[src/rtl/lif_neuron_array.sv]
// Time-multiplexed array of N leaky integrate-and-fire neurons sharing one update datapath.
// Refractory counters are built only when LIF_REFRACTORY_EN is defined.
module lif_neuron_array #(
  parameter int unsigned N          = 4,
  parameter int unsigned IDXW       = (N > 1) ? $clog2(N) : 1,
  parameter int unsigned VW         = 16,
  parameter int unsigned IW         = 8,
  parameter int unsigned LEAK_SHIFT = 3,
  parameter int unsigned V_TH       = 100,
  parameter int unsigned V_RESET    = 0,
  parameter int unsigned REFRAC     = 2
) (
  input  logic                 clk,
  input  logic                 reset,
  input  logic                 tick,
  input  logic                 in_valid,
  output logic                 in_ready,
  input  logic [IDXW-1:0]      in_idx,
  input  logic signed [IW-1:0] in_cur,
  output logic                 busy,
  output logic [N-1:0]         spikes,
  output logic                 spikes_valid,
  output logic                 tick_overrun
);

  localparam int unsigned KW = (N > 1) ? $clog2(N) : 1;
  localparam int unsigned AW = VW + 1;
  localparam int unsigned SW = VW + 2;
  localparam int unsigned RW = (REFRAC > 1) ? $clog2(REFRAC + 1) : 1;

  localparam logic signed [SW-1:0] ACC_MAX = SW'({1'b0, {VW{1'b1}}});
  localparam logic signed [SW-1:0] ACC_MIN = {2'b11, {VW{1'b0}}};
  localparam logic signed [SW-1:0] V_MAX   = SW'({1'b0, {VW{1'b1}}});

  typedef enum logic [1:0] {
    S_IDLE  = 2'd0,
    S_SWEEP = 2'd1,
    S_DONE  = 2'd2
  } state_t;

  state_t r_state;
  state_t w_state_nxt;

  logic [VW-1:0]        r_v   [N];
  logic signed [AW-1:0] r_acc [N];
  logic [KW-1:0]        r_k;
  logic [N-1:0]         r_spikes;

  logic                 w_start;
  logic                 w_step;
  logic                 w_accept;
  logic [VW-1:0]        w_v_cur;
  logic signed [AW-1:0] w_acc_cur;
  logic signed [AW-1:0] w_acc_tgt;
  logic signed [SW-1:0] w_acc_sum;
  logic signed [AW-1:0] w_acc_new;
  logic [VW-1:0]        w_leak;
  logic signed [SW-1:0] w_v_sum;
  logic [VW-1:0]        w_v_next;
  logic                 w_fire;
  logic [RW-1:0]        w_ref_cur;
  logic                 w_in_ref;

`ifdef LIF_REFRACTORY_EN
  logic [RW-1:0] r_ref [N];
`endif

  // State register
  always_ff @(posedge clk) begin
    if (reset) begin
      r_state <= S_IDLE;
    end else begin
      r_state <= w_state_nxt;
    end
  end

  // Next-state and sweep control
  always_comb begin
    w_state_nxt  = r_state;
    w_start      = 1'b0;
    w_step       = 1'b0;
    w_accept     = 1'b0;
    tick_overrun = 1'b0;
    case (r_state)
      S_IDLE: begin
        w_accept = in_valid;
        if (tick) begin
          w_start     = 1'b1;
          w_state_nxt = S_SWEEP;
        end
      end
      S_SWEEP: begin
        w_step       = 1'b1;
        tick_overrun = tick;
        if (32'(r_k) == N - 1) begin
          w_state_nxt = S_DONE;
        end
      end
      S_DONE: begin
        tick_overrun = tick;
        w_state_nxt  = S_IDLE;
      end
      default: begin
        w_state_nxt = S_IDLE;
      end
    endcase
  end

  assign in_ready     = (r_state == S_IDLE);
  assign busy         = (r_state != S_IDLE);
  assign spikes_valid = (r_state == S_DONE);
  assign spikes       = r_spikes;

  // Select the neuron under update and the accumulator targeted by the input event
  always_comb begin
    w_v_cur   = '0;
    w_acc_cur = '0;
    w_acc_tgt = '0;
    w_ref_cur = '0;
    for (int unsigned j = 0; j < N; j++) begin
      if (32'(r_k) == j) begin
        w_v_cur   = r_v[j];
        w_acc_cur = r_acc[j];
`ifdef LIF_REFRACTORY_EN
        w_ref_cur = r_ref[j];
`endif
      end
      if (32'(in_idx) == j) begin
        w_acc_tgt = r_acc[j];
      end
    end
  end

  // Saturating accumulate of the incoming current
  always_comb begin
    w_acc_sum = SW'(w_acc_tgt) + SW'(in_cur);
    if (w_acc_sum > ACC_MAX) begin
      w_acc_new = AW'(ACC_MAX);
    end else if (w_acc_sum < ACC_MIN) begin
      w_acc_new = AW'(ACC_MIN);
    end else begin
      w_acc_new = AW'(w_acc_sum);
    end
  end

  // Shared leak/integrate datapath, clamped to the unsigned membrane range
  always_comb begin
    w_leak  = w_v_cur >> LEAK_SHIFT;
    w_v_sum = $signed(SW'(w_v_cur)) - $signed(SW'(w_leak)) + SW'(w_acc_cur);
    if (w_v_sum < $signed(SW'(0))) begin
      w_v_next = '0;
    end else if (w_v_sum > V_MAX) begin
      w_v_next = '1;
    end else begin
      w_v_next = VW'(w_v_sum);
    end
    w_fire   = (32'(w_v_next) >= V_TH);
    w_in_ref = (w_ref_cur != '0);
  end

  // Per-neuron state: event writes only in IDLE, sweep writes only in SWEEP
  always_ff @(posedge clk) begin
    if (reset) begin
      r_k      <= '0;
      r_spikes <= '0;
      for (int unsigned j = 0; j < N; j++) begin
        r_v[j]   <= '0;
        r_acc[j] <= '0;
`ifdef LIF_REFRACTORY_EN
        r_ref[j] <= '0;
`endif
      end
    end else begin
      if (w_start) begin
        r_k      <= '0;
        r_spikes <= '0;
      end else if (w_step) begin
        r_k <= r_k + KW'(1);
      end
      for (int unsigned j = 0; j < N; j++) begin
        if (w_accept && (32'(in_idx) == j)) begin
          r_acc[j] <= w_acc_new;
        end
        if (w_step && (32'(r_k) == j)) begin
          r_acc[j] <= '0;
          if (w_in_ref) begin
            r_v[j] <= VW'(V_RESET);
`ifdef LIF_REFRACTORY_EN
            r_ref[j] <= w_ref_cur - RW'(1);
`endif
          end else if (w_fire) begin
            r_v[j]      <= VW'(V_RESET);
            r_spikes[j] <= 1'b1;
`ifdef LIF_REFRACTORY_EN
            r_ref[j] <= RW'(REFRAC);
`endif
          end else begin
            r_v[j] <= w_v_next;
          end
        end
      end
    end
  end

endmodule

[config.mk]
export PLATFORM = ihp-sg13g2
export DESIGN_NAME = lif_neuron_array
export DESIGN_NICKNAME = d
export VERILOG_FILES = /design/src/rtl/lif_neuron_array.sv
export SDC_FILE = /design/constraint.sdc
export NUM_CORES = 1
export LEC_CHECK = 0
export BUFFER_PORTS_ARGS = -buffer_cell sg13g2_buf_2
export CAP_MARGIN = 25
export CORE_MARGIN = 25
export CORE_UTILIZATION = 50
export CTS_BUF_LIST = sg13g2_buf_16
export DETAILED_ROUTE_END_ITERATION = 10
export HOLD_SLACK_MARGIN = 0.05
export PLACE_DENSITY = 0.7
export SYNTH_ARGS = -nofsm -noshare
export SYNTH_HDL_FRONTEND = slang
export SYNTH_SLANG_ARGS = --single-unit
[constraint.sdc]
create_clock -name clk -period 5.05 [get_ports clk]
set_clock_uncertainty 0.15 [all_clocks]
set_input_delay 1.01 -clock clk [delete_from_list [all_inputs] [get_ports clk]]
set_output_delay 1.01 -clock clk [all_outputs]
set_load 0.05 [all_outputs]
Yosys cells after proc, flatten, opt, wreduce, memory -nomap -nowiden
Memory sizes are Yosys's and may differ from the RTL's.
Index checks and enable logic that the tools add are counted.
Widths: inputs -> output; s select.
{ "classes": {"add_sub_neg": 4, "magnitude_cmp": 5, "eq_ne": 10, "n_mux": 101, "bitwise": 16, "reduce_logical": 15} }
{ "op_table": {"columns": ["operator", "count"], "rows": [
  ["$mux 17", 18],
  ["$mux 16", 14],
  ["$mux 1", 65],
  ["$gt 18x17->1 const B", 2],
  ["$add 17x17->18", 1],
  ["$add 17x8->18", 1],
  ["$lt 18x1->1 const B", 1],
  ["$lt 18x17->1 const B", 1],
  ["$sub 16x13->17", 1],
  ["$ge 16x7->1 const B", 1],
  ["$or 1x1->1", 16],
  ["$eq 2x2->1 const B", 5],
  ["$logic_and 1x1->1", 8],
  ["$eq 2x1->1 const B", 3],
  ["$logic_not 2->1", 3],
  ["$mux 2", 2],
  ["$mux 4", 1],
  ["$ne 2x2->1 const B", 2],
  ["$pmux 2 s2", 1],
  ["$reduce_or 2->1", 2],
  ["$add 2x1->2 const B", 1],
  ["$reduce_and 2->1", 1],
  ["$reduce_bool 2->1", 1]
]} }
{ "word_totals": {"ff_bits": 8, "ram_bits": 132, "in_bits": 14, "output_inout_bits": 8, "elab_cells": 156, "n_memories": 2} }
{ "memory_table": {"columns": ["memory", "words", "width", "rd", "rd_ports_with_merged_regs", "write_ports", "line_no", "source"], "rows": [
  ["r_acc", 4, 17, 4, 0, 4, "45", "logic signed [AW-1:0] r_acc [N];"],
  ["r_v", 4, 16, 4, 0, 4, "44", "logic [VW-1:0] r_v [N];"]
]} }

Logic depth before layout (Yosys ltp)
Gate-level depths: netlist of the first run.
{ "depth": {"word_depth": 17, "depth_mapped": 23, "mapped_depth_nobuf": 15} }

Worst setup path before layout of the first run
OpenSTA, ideal clock, no wires.
{ "synth_path": {"kind": "input to register", "start": "input port in_idx[0]", "end": "memory r_acc[0][10] in the netlist's numbering", "setup_ns": 0.126, "t_arrival_ns": 3.257, "t_required_ns": 4.774, "path_slack_ns": 1.517, "stages": 19, "path_buffers": 4, "path_cell_list": "buf_2 -> mux4_1 -> a21o_1 -> a221oi_1 -> o21ai_1 -> a21o_1 -> buf_2 -> a221oi_1 -> or2_1 -> a221oi_1 -> nor2b_2 -> and4_1 -> buf_1 -> nand2_1 -> nor2_2 -> buf_2 -> nor2_1 -> nor2_1 -> o21ai_1"} }
{ "synth_lines": {"columns": ["element", "line_no", "source"], "rows": [
  ["start: declaration", "18", "input logic [IDXW-1:0] in_idx,"],
  ["end: declaration", "45", null]
]} }

==> load_flow_metrics.sql, run 1 <==
INSERT INTO impl_metrics (metric_group, metric, value, unit) VALUES
('status', 'status', 'finished with violations', ''),
('status', 'violations_in_the_final_reports', 'max-fanout violations', ''),
('worst_setup_path', 'timing.critical_path.arrival', '4.15', 'ns'),
('die', 'dieWidth', '237.9', 'µm'),
('timing', 'worst_case_hold_slack', '0.1183', 'ns'),
('hold_path', 'hold_path.startpoint', 'r_v[1][11]', ''),
('worst_setup_path', 'ordered_list_of_cells_on_the_worst_path', 'buf_2, buf_1, buf_1, mux4_1, inv_1, nand2_1, o21ai_1, a221oi_1, nor2_2, and4_1, or3_1, mux2_1, nand2b_2, a221oi_1, nand4_1, a221oi_1, nand3b_1, buf_1, o21ai_1', ''),
('worst_setup_path', 'cp_data_required_time', '5.06', 'ns'),
('pwr', 'design_power_total', '3.864', 'mW'),
('clocking', 'cts_made_buffers', '49', ''),
('yosys', 'ys_top_cells_by_area', 'sg13g2_dfrbpq_1 39%, sg13g2_mux4_1 11%, sg13g2_o21ai_1 7.8%', ''),
('die', 'top_level_ports', '22', ''),
('routing', 'first_iter_violations', '431', ''),
('finish', 'num-fill-cells', '1797', ''),
('finish', 'layout-area-overhead-vs-synth', '17.04', '%'),
('finish', 'num_antenna_cells', '0', ''),
('routing', 'drt_pre_antenna_iters', '5', ''),
('clocking', 'worst_skew_pair.late_latency', '0.29', 'ns'),
('worst_setup_path', 'reg2reg_from', 'r_k[0]', ''),
('worst_setup_path', 'endpoint_kind', 'register', ''),
('worst_setup_path', 'ff2ff_path_depth', '19', ''),
('timing', 'fmax', '0.2416', 'GHz'),
('die', 'core_area', '0.03467', 'mm²'),
('worst_setup_path', 'startpoint', 'r_k[0]', ''),
('finish', 'fraction_of_final_layout_cells_sized_beyond_drive_strength_1', '0.06546', ''),
('yosys', 'synth_top_flop_cell', 'sg13g2_dfrbpq_1', ''),
('clocking', 'root_buffer', 'sg13g2_buf_16', ''),
('place', 'gpl.final_weighted_congestion', '0.4908', ''),
('grt', 'grt-ovfl-total', '0', ''),
('timing', 'fin_crit_sh', '0.8197', ''),
('clocking', 'cts.reportedPaths.clkPinSlew', '0.02', 'ns'),
('worst_setup_path', 'rrSetupSlack', '0.91', 'ns'),
('routing', 'detailroute.via_count', '8339', ''),
('yosys', 'number_of_synthesized_register_bits', '140', ''),
('routing', 'detail_route.wl_per_cell', '26.43', 'µm'),
('timing', 'rsz0062_at_grt', 'no', ''),
('worst_setup_path', 'slowest_cp_cell', 'sg13g2_a221oi_1', ''),
('grt', 'grt_max_degree', '17', ''),
('timing', 'max_slew.worst_pin.slew', '0.5343', 'ns'),
('timing', 'slew_headroom', '0.7869', ''),
('yosys', 'synth_cells', '1138', ''),
('grt', 'antenna_found_initial', '0', ''),
('routing', 'final_antenna_net_count', '0', ''),
('pwr', 'static-leakage-power', '1007', 'nW'),
('timing', 'fin_setup_tns', '0', 'ns'),
('yosys', 'yosys-top-cells-count', '175 x sg13g2_nand2_1, 151 x sg13g2_o21ai_1, 140 x sg13g2_dfrbpq_1, 93 x sg13g2_nor2_1, 68 x sg13g2_and2_1', ''),
('flow_run', 'max_cap_violations', '0', ''),
('timing', 'drv_fanout', '1', ''),
('pwr', 'worst_ir_drop_vdd', '0.004634', 'V'),
('place', 'port_buffers', '21', ''),
('yosys', 'cell_type_contributing_the_most_total_cell_area_after_synthesis', 'sg13g2_dfrbpq_1', ''),
('pwr', 'pwr_density_cell', '187.1', 'mW/mm²'),
('clocking', 'clkSinkCount', '140', ''),
('worst_setup_path', 'setup.worst_path.class', 'reg -> reg', ''),
('clocking', 'postCtsHoldBufs', '0', ''),
('finish', 'final_nets', '1333', ''),
('place', 'dp.final_hpwl', '26380', 'µm'),
('worst_setup_path', 'cpPeakStageDelay', '0.46', 'ns'),
('worst_setup_path', 'reg_to_reg_critical_path_endpoint', 'r_v[1][5]', ''),
('clocking', 'cts_resized', '0', ''),
('yosys', 'synth.yosys.seq_area_share', '0.3887', ''),
('yosys', 'synth.most_common_cell', 'sg13g2_nand2_1', ''),
('yosys', 'synthesis.yosys.warnings', '1', ''),
('place', 'post-place-ws', '0.8210', 'ns'),
('grt', 'grt_pass1_wl', '55420', 'µm'),
('yosys', 'syn_area_per_cell', '15.51', 'µm²'),
('yosys', 'netlist_area', '0.01765', 'mm²'),
('die', 'die-height', '237.9', 'µm'),
('die', 'initial_core_util', '0.5089', ''),
('die', 'fp.dieArea', '0.05658', 'mm²'),
('die', 'n_tap_cell', '0', '');
report_power, final:
group | total [mW] | internal [mW] | switching [mW]
Clock | 1.91 | 1.41 | 0.495
Sequential | 1.55 | 1.53 | 0.0112
Combinational | 0.412 | 0.164 | 0.249
Total | 3.86 | 3.11 | 0.754
how the worst min path moves through the flow:
stage               cells past startpoint  slack (ns)         end
floorplan                               1        0.10  r_v[1][10]
global placement                        1        0.11  r_v[2][12]
detailed placement                      1        0.12  r_v[1][15]
CTS                                     1        0.12  r_v[1][11]
global route                            1        0.13  r_state[0]
finish                                  1        0.12  r_v[1][11]
area by class of cell:
cell class              instances  area [µm²]  area share
inverters                      35       192.3    0.009312
flip-flops and latches        140        6858      0.3321
multi-input cells             870        9653      0.4674
clock buffers                  49        2223      0.1076
repair buffers                 83       645.9     0.03127
tie cells                     140        1016     0.04920
clock inverters                12       65.32    0.003163
flip-flops by register name, summed over array words and instances (netlist names):
name / flops
r_acc: 68
r_state: 2
spikes: 4
r_k: 2
r_v: 64
placed cells by master (no fill, tap or decap), types with 6 or more instances in the layout:
cell type          n
sg13g2_a21o_1     11
sg13g2_a21oi_1    52
sg13g2_a221oi_1   20
sg13g2_and2_1     68
sg13g2_and4_1      6
sg13g2_buf_1      59
sg13g2_buf_16     49
sg13g2_buf_2      24
sg13g2_dfrbpq_1  140
sg13g2_inv_1      46
sg13g2_mux2_1     14
sg13g2_mux4_1     51
sg13g2_nand2_1   175
sg13g2_nand2b_1   29
sg13g2_nand3_1    22
sg13g2_nand3b_1    9
sg13g2_nand4_1     9
sg13g2_nor2_1     93
sg13g2_nor2b_1    24
sg13g2_nor3_1     23
sg13g2_nor4_1      9
sg13g2_o21ai_1   151
sg13g2_or2_1      24
sg13g2_or3_1       7
sg13g2_tiehi     140
sg13g2_xnor2_1    40
sg13g2_xor2_1     11
metrics by stage:
stage / area, µm² / cells
finish: 20650 / 1329
global route: 20650 / 1329
CTS: 20650 / 1329
detailed placement: 18370 / 1268
global placement: 18370 / 1268
floorplan: 18660 / 1277
critical path: cells and delay by family, from the launching register on:
family                 cells  cell delay (ns)
AOI/OAI and AO/OA          5             0.96
DFF                        1             0.24
muxes                      2             0.43
buffers and inverters      5             1.05
and+or+nand+nor            7             1.16
per-layer routing:
layer | wire length (µm) | up-vias | share of wire | GRT usage
Metal1 | - | 4321 | - | -
Metal2 | 18170 | 3787 | 0.52 | 0.2000
Metal3 | 15630 | 231 | 0.44 | 0.1316
Metal4 | 1323 | 0 | 0.038 | 0.003168
Metal5 | 0 | - | 0 | 0
kinds of logic after synthesis:
family	count (synthesis)	share of synthesized area
AO/OA/AOI/OAI	240	0.1328
XOR/XNOR	51	0.04195
buffers and inverters	127	0.06395
flip-flops	140	0.3887
multiplexers	65	0.1245
other	1	0.0004113
AND/OR/NAND/NOR	514	0.2477
No activity file was read; power rests on OpenSTA's default activity.
==> inputs of run 2 (changes only) <==
- ABC_AREA: default -> 1
- PLACE_DENSITY: 0.7 -> 0.71
- clock period: 5.05 -> 4.13 ns (I/O delays scaled with it)
==> run 2 against run 1 <==
Against the previous run: the run still ends with max-fanout violations unresolved; die area decreased by 6.7%; sequential share of layout area rose by 1.5 points; clock-buffer cell count did not move; core utilization increased by 2.6 points; cell area decreased by 4.2%; power is 31% higher; maximum frequency up 10%; highest routed layer unchanged.
==> load_flow_metrics.sql, run 2 <==
INSERT INTO impl_metrics (metric_group, metric, value, unit) VALUES
('clocking', 'clkSinkCount', '140', ''),
('yosys', 'netlist_area', '0.01616', 'mm²'),
('yosys', 'combinational_family_with_the_most_area_after_synthesis', 'simple AND/OR/NAND/NOR gates', ''),
('worst_setup_path', 'cpPeakStageDelay', '0.25', 'ns'),
('die', 'die-height', '229.8', 'µm'),
('grt', 'grt_pass1_wl', '53550', 'µm'),
('clocking', 'worst_skew_pair.late_latency', '0.29', 'ns'),
('die', 'core_area', '0.03181', 'mm²'),
('clocking', 'cts.reportedPaths.clkPinSlew', '0.02', 'ns'),
('finish', 'layout.cells.most_common', 'sg13g2_nand2_1', ''),
('hold_path', 'worst_hold_path_type', 'reg -> reg', ''),
('finish', 'num-fill-cells', '1698', ''),
('yosys', 'synthesis.yosys.warnings', '1', ''),
('place', 'port_buffers', '21', ''),
('yosys', 'synthXorXnorAreaFrac', '0.03502', ''),
('die', 'dieWidth', '229.8', 'µm'),
('worst_setup_path', 'critical_path.most_common_cell', 'sg13g2_nand2_2', ''),
('timing', 'fmax', '0.2667', 'GHz'),
('routing', 'vias_per_cell', '5.678', ''),
('pwr', 'static-leakage-power', '868.2', 'nW'),
('finish', 'num_antenna_cells', '0', ''),
('die', 'n_tap_cell', '0', ''),
('status', 'status', 'finished with violations', ''),
('flow_run', 'max_cap_violations', '0', ''),
('status', 'violations_in_the_final_reports', 'max-fanout violations', ''),
('worst_setup_path', 'slowest_cp_cell', 'sg13g2_dfrbpq_1', ''),
('clocking', 'cts.htree.levels', '5', ''),
('grt', 'first_global_vias', '8245', ''),
('grt', 'grt-ovfl-total', '0', ''),
('timing', 'slew_viol_final', '0', ''),
('grt', 'globalRouteTotalUtil', '0.08726', ''),
('routing', 'drt-total-wl', '33720', 'µm'),
('die', 'initial_core_util', '0.5082', ''),
('place', 'dp.final_hpwl', '25810', 'µm'),
('finish', 'commonest_non_fill_non_tap_cells_in_the_layout', '349 x sg13g2_nand2_1, 155 x sg13g2_inv_1, 140 x sg13g2_tiehi', ''),
('die', 'top_level_ports', '22', ''),
('yosys', 'synth.mux.area_fraction', '0', ''),
('finish', 'fraction_of_final_layout_cells_sized_beyond_drive_strength_1', '0.08798', ''),
('yosys', 'synth.yosys.seq_area_share', '0.4243', ''),
('yosys', 'cell_type_contributing_the_most_total_cell_area_after_synthesis', 'sg13g2_dfrbpq_1', ''),
('yosys', 'number_of_synthesized_register_bits', '140', ''),
('finish', 'largest_register', 'r_acc', ''),
('pwr', 'design_power_total', '5.080', 'mW'),
('routing', 'residual_drc_count', '0', ''),
('place', 'gpl.final_weighted_congestion', '0.4780', ''),
('finish', 'final_nets', '1493', ''),
('yosys', 'synth.top_cell.area_share', '0.4243', ''),
('clocking', 'cts_max_path_buffers', '3', ''),
('routing', 'drt_pre_antenna_iters', '4', ''),
('worst_setup_path', 'crit_buf_inv', '7', ''),
('routing', 'detail_route.wl_per_cell', '22.65', 'µm'),
('timing', 'finalHoldViolCount', '0', ''),
('yosys', 'synth.most_common_cell', 'sg13g2_nand2_1', ''),
('yosys', 'synth_cells', '1225', ''),
('yosys', 'yosys.cell_types.count', '34', ''),
('routing', 'detailroute.via_count', '8454', ''),
('timing', 'fin_setup_tns', '0', 'ns'),
('worst_setup_path', 'path_max_fanout', '6', ''),
('grt', 'grt_max_degree', '17', ''),
('die', 'fp.dieArea', '0.05281', 'mm²'),
('timing', 'layout_min_cycle_time', '3.750', 'ns'),
('worst_setup_path', 'cp_data_required_time', '4.15', 'ns'),
('die', 'rows', '47', ''),
('timing', 'drv_fanout', '1', ''),
('worst_setup_path', 'cpLargestDelayFamily', 'simple AND/OR/NAND/NOR gates', ''),
('clocking', 'cts_made_buffers', '49', ''),
('pwr', 'pwr_density_cell', '256.7', 'mW/mm²'),
('routing', 'final_antenna_net_count', '0', ''),
('yosys', 'synth_compound_gate_area_share', '0.1082', ''),
('routing', 'first_iter_violations', '498', ''),
('worst_setup_path', 'endpoint_kind', 'register', ''),
('finish', 'largest_register_ff_count', '68', ''),
('clocking', 'root_buffer', 'sg13g2_buf_16', ''),
('timing', 'setup_viols_final', '0', ''),
('timing', 'max_slew.worst_pin.slew', '0.3912', 'ns'),
('clocking', 'cts_tree', 'built', ''),
('finish', 'layout-area-overhead-vs-synth', '22.42', '%'),
('yosys', 'yosys-top-cells-count', '349 x sg13g2_nand2_1, 143 x sg13g2_inv_1, 140 x sg13g2_dfrbpq_1, 83 x sg13g2_o21ai_1, 78 x sg13g2_nor2_1', ''),
('timing', 'fin_crit_sh', '0.9080', ''),
('pwr', 'worst_ir_drop_vdd', '0.007735', 'V'),
('grt', 'antenna_found_initial', '0', ''),
('worst_setup_path', 'setup.worst_path.class', 'reg -> reg', ''),
('yosys', 'synth_simple_gate_area_frac', '0.3423', ''),
('yosys', 'syn_area_per_cell', '13.20', 'µm²'),
('yosys', 'synth_top_flop_cell', 'sg13g2_dfrbpq_1', ''),
('timing', 'slew_headroom', '0.8440', ''),
('worst_setup_path', 'timing.critical_path.arrival', '3.77', 'ns'),
('yosys', 'ys_top_cells_by_area', 'sg13g2_dfrbpq_1 42%, sg13g2_nand2_1 16%, sg13g2_inv_1 4.8%', ''),
('timing', 'rsz0062_at_grt', 'no', ''),
('worst_setup_path', 'worstSetupStartpointType', 'register', '');
-- run 2: cell types whose count changed in the layout (fill, tap and decap cells not counted), sizes merged, moves of 34 or more --
cell	change
nand2	+203
inv	+113
o21ai	-68
and2	-56
mux4	-51
a22oi	+47
nand3	+41
nor2b	+34
-- run 2: timing repair --
action                     4_1_cts  5_1_grt
setup buffers                    0       15
hold buffers                     0        0
hold endpoints to repair         0        0
setup endpoints to repair        0       43
resized for setup                0        9
-- run 2: worst register-to-register path, delay by kind of cell (launching register included) --
kind,cells,stage delay [ns]
and+or+nand+nor,24,1.95
buffers and inverters,7,0.72
xor gates and xnor gates,1,0.12
DFF,1,0.25
AOI/OAI and AO/OA,4,0.46
-- run 2: cells by family (layout without fill, tap and decap cells) --
group                  count (synthesis)  after routing
AND/OR/NAND/NOR                      673            673
buffers and inverters                199            324
AO/OA/AOI/OAI                        173            173
flip-flops                           140            140
XOR/XNOR                              39             39
other                                  1            140
-- run 2: path summary, 6_finish.rpt --
path                endpoint  startpoint  slack [ns]  depth (start not counted)
setup / recovery   r_v[2][5]      r_k[1]        0.38                         36
hold / removal    r_v[2][14]  r_v[2][14]        0.12                          1
hold reg to reg   r_v[2][14]  r_v[2][14]        0.12                          1
setup reg to reg   r_v[2][5]      r_k[1]        0.38                         36
-- run 2: power breakdown --
group | internal, mW | switching [mW]
Sequential | 1.89 | 0.0187
Clock | 1.72 | 0.601
Combinational | 0.302 | 0.543
-- run 2: cell type report --
class	instances	area (µm²)	area share
multi-input cells	885	7853	0.3968
inverters	148	829.2	0.04190
tie cells	140	1016	0.05135
repair buffers	115	941.7	0.04759
clock buffers	49	2223	0.1123
flip-flops and latches	140	6860	0.3467
clock inverters	12	65.32	0.003301
-- run 2: layer usage --
metal   routed length [µm]  up-vias  track usage  part of all wire
Metal5                   0        -            0                 0
Metal4                1413        0            0             0.042
Metal3               14450      225       0.1380              0.43
Metal2               17860     3813       0.2197              0.53
Metal1                   -     4416            -                 -
-- run 2: per-stage QoR --
stage	cell area (µm²)	util	setup slack [ns]	std cells	hold WS (ns)
global placement	17360	0.5458	0.3074	1413	0.1152
CTS	19650	0.6178	0.1816	1474	0.1239
detailed placement	17360	0.5458	0.1549	1413	0.1169
floorplan	17170	-	0.7061	1364	0.1042
global route	19790	0.6221	0.004530	1489	0.1289
finish	19790	0.6221	0.3799	1489	0.1208
==> inputs of run 3 (changes only) <==
- CORE_MARGIN: 25 -> default
- MAX_ROUTING_LAYER: default -> Metal4
==> run 3 against run 2 <==
Against the previous run: the flow still finishes with violations (max-fanout violations); maximum frequency increased by 0.55%; flip-flop and latch count unchanged; non-clock buffer count decreased by 6; critical path depth decreased by 2; clock power about the same; die area decreased by 13%; critical path type unchanged; critical endpoint is now r_v[0][3]; largest cell class unchanged; highest routed layer unchanged.
==> load_flow_metrics.sql, run 3 (synthesized netlist as in run 2, its figures left out) <==
INSERT INTO impl_metrics (metric_group, metric, value, unit) VALUES
('place', 'port_buffers', '21', ''),
('grt', 'first_global_vias', '8193', ''),
('place', 'placed_cell_area', '0.01726', 'mm²'),
('worst_setup_path', 'crit_buf_inv', '6', ''),
('routing', 'metal4_wl', '1876', 'µm'),
('grt', 'grt-ovfl-total', '0', ''),
('finish', 'commonest_non_fill_non_tap_cells_in_the_layout', '348 x sg13g2_nand2_1, 155 x sg13g2_inv_1, 140 x sg13g2_tiehi', ''),
('clocking', 'cts_tree', 'built', ''),
('worst_setup_path', 'reg2reg_from', 'r_k[0]', ''),
('flow_run', 'max_cap_violations', '0', ''),
('pwr', 'static-leakage-power', '869.4', 'nW'),
('finish', 'finish.instance_area', '0.01974', 'mm²'),
('timing', 'slew_viol_final', '0', ''),
('finish', 'num_antenna_cells', '0', ''),
('routing', 'drt-total-wl', '33090', 'µm'),
('grt', 'grt_max_degree', '17', ''),
('pwr', 'pwr_density_cell', '255.8', 'mW/mm²'),
('routing', 'residual_drc_count', '0', ''),
('finish', 'final_nets', '1487', ''),
('routing', 'drt_pre_antenna_iters', '4', ''),
('routing', 'detailroute.via_count', '8417', ''),
('finish', 'largest_register', 'r_acc', ''),
('die', 'top_level_ports', '22', ''),
('routing', 'detail_route.wl_per_cell', '22.31', 'µm'),
('clocking', 'cts_made_buffers', '49', ''),
('clocking', 'cts_max_path_buffers', '3', ''),
('place', 'gpl.final_weighted_congestion', '0.5539', ''),
('clocking', 'cts.reportedPaths.clkPinSlew', '0.02', 'ns'),
('worst_setup_path', 'worstSetupStartpointType', 'register', ''),
('worst_setup_path', 'setup.worst_path.class', 'reg -> reg', ''),
('worst_setup_path', 'cpPeakStageDelay', '0.24', 'ns'),
('worst_setup_path', 'critical_path.most_common_cell', 'sg13g2_nand2_2', ''),
('worst_setup_path', 'cp_data_required_time', '4.14', 'ns'),
('finish', 'layout-area-overhead-vs-synth', '22.11', '%'),
('grt', 'antenna_found_initial', '0', ''),
('timing', 'drv_fanout', '1', ''),
('timing', 'fin_crit_sh', '0.9030', ''),
('die', 'n_tap_cell', '0', ''),
('status', 'violations_in_the_final_reports', 'max-fanout violations', ''),
('die', 'fp.dieArea', '0.04614', 'mm²'),
('die', 'initial_core_util', '0.5068', ''),
('timing', 'slew_headroom', '0.8015', ''),
('routing', 'metal3WireLength', '14160', 'µm'),
('timing', 'worst_case_hold_slack', '0.1210', 'ns'),
('worst_setup_path', 'rrSetupSlack', '0.40', 'ns'),
('grt', 'globalRouteTotalUtil', '0.1343', ''),
('worst_setup_path', 'ff2ff_path_depth', '34', ''),
('timing', 'setup_viols_final', '0', ''),
('timing', 'fmax', '0.2681', 'GHz'),
('finish', 'fraction_of_final_layout_cells_sized_beyond_drive_strength_1', '0.08766', ''),
('clocking', 'worst_skew_pair.late_latency', '0.29', 'ns'),
('clocking', 'cts.htree.levels', '5', ''),
('place', 'post-place-ws', '0.2184', 'ns'),
('place', 'dp.final_hpwl', '25060', 'µm'),
('finish', 'layout.cells.most_common', 'sg13g2_nand2_1', ''),
('die', 'core_area', '0.03189', 'mm²'),
('routing', 'final_antenna_net_count', '0', ''),
('worst_setup_path', 'cpLargestDelayFamily', 'simple AND/OR/NAND/NOR gates', ''),
('timing', 'finalHoldViolCount', '0', ''),
('routing', 'vias_per_cell', '5.676', ''),
('hold_path', 'worst_hold_path_type', 'reg -> reg', ''),
('die', 'rows', '47', ''),
('hold_path', 'hold_path.startpoint', 'r_v[2][13]', ''),
('worst_setup_path', 'slowest_cp_cell', 'sg13g2_buf_1', ''),
('routing', 'metal2Wirelength', '17050', 'µm'),
('clocking', 'clkSinkCount', '140', ''),
('timing', 'layout_min_cycle_time', '3.730', 'ns'),
('grt', 'grt_pass1_wl', '52420', 'µm'),
('pwr', 'worst_ir_drop_vdd', '0.006435', 'V'),
('clocking', 'postCtsHoldBufs', '0', ''),
('worst_setup_path', 'path_max_fanout', '8', ''),
('worst_setup_path', 'reg_to_reg_critical_path_endpoint', 'r_v[0][3]', ''),
('status', 'status', 'finished with violations', ''),
('worst_setup_path', 'endpoint_kind', 'register', ''),
('hold_path', 'min_delay_worst_endpoint', 'r_v[2][13]', ''),
('timing', 'max_slew.worst_pin.slew', '0.4976', 'ns'),
('clocking', 'root_buffer', 'sg13g2_buf_16', ''),
('routing', 'first_iter_violations', '432', ''),
('finish', 'largest_register_ff_count', '68', ''),
('hold_path', 'worst_hold_path.num_cells', '1', ''),
('worst_setup_path', 'timing.critical_path.arrival', '3.74', 'ns'),
('timing', 'final_critical_path_setup_slack', '0.4005', 'ns'),
('die', 'dieWidth', '214.8', 'µm'),
('die', 'die-height', '214.8', 'µm');
-- run 3: cell count changes in the layout (fill, tap and decap cells not counted), sizes merged --
cell  change
buf       -6
-- run 3: worst max-delay path by stage --
stage	slack [ns]	from	depth (start not counted)	endpoint
final	0.40	r_k[0]	34	r_v[0][3]
after global routing	-0.008	r_k[0]	36	r_v[0][3]
after CTS	0.21	r_k[0]	32	r_v[0][3]
after detailed placement	0.22	r_k[0]	32	r_v[0][3]
after global placement	0.33	r_k[0]	32	r_v[1][3]
after floorplan	0.71	in_idx[0]	32	r_acc[0][6]
-- run 3: through the flow --
stage	power (mW)	std cells	util	TNS [ns]
6_report	5.049	1483	0.6189	0
5_1_grt	5.211	1483	0.6189	-0.007926
2_1_floorplan	2.635	1364	-	0
4_1_cts	4.988	1466	0.6130	0
3_3_place_gp	2.648	1405	0.5412	0
3_5_place_dp	2.659	1405	0.5412	0
-- run 3: report_power, final --
| group | total [mW] | switching [mW] | internal [mW] |
|---|---|---|---|
| combinational | 0.816 | 0.545 | 0.270 |
| clock | 2.33 | 0.601 | 1.72 |
| sequential | 1.91 | 0.0170 | 1.89 |
| total | 5.05 | 1.16 | 3.88 |
-- run 3: layout make-up --
type	instances	area (µm²)
Fill cell	1726	12150
Multi-Input combinational cell	885	7856
Sequential cell	140	6860
Clock buffer	49	2223
Tie cell	140	1016
Timing Repair Buffer	109	889.1
Inverter	148	829.2
Clock inverter	12	65.32
-- run 3: what timing repair did --
| action | in CTS | in global routing |
|---|---|---|
| setup endpoints to repair | 0 | 30 |
| hold endpoints to repair | 0 | 0 |
| gates resized for setup | 0 | 11 |
| setup buffers | 0 | 17 |
-- run 3: layer usage --
metal,global-route usage,up-vias,part of all wire
Metal5,-,-,0
Metal4,0.003246,0,0.057
Metal3,0.1527,268,0.43
Metal2,0.2418,3738,0.52
Metal1,-,4411,-
-- run 3: worst register-to-register path, delay by kind of cell, from the launching register on --
| family | cells | stage delay (ns) |
|---|---|---|
| flip-flops | 1 | 0.21 |
| AND/OR/NAND/NOR | 26 | 2.30 |
| buffers and inverters | 6 | 0.76 |
| XOR/XNOR | 1 | 0.08 |
| AO/OA/AOI/OAI | 1 | 0.10 |
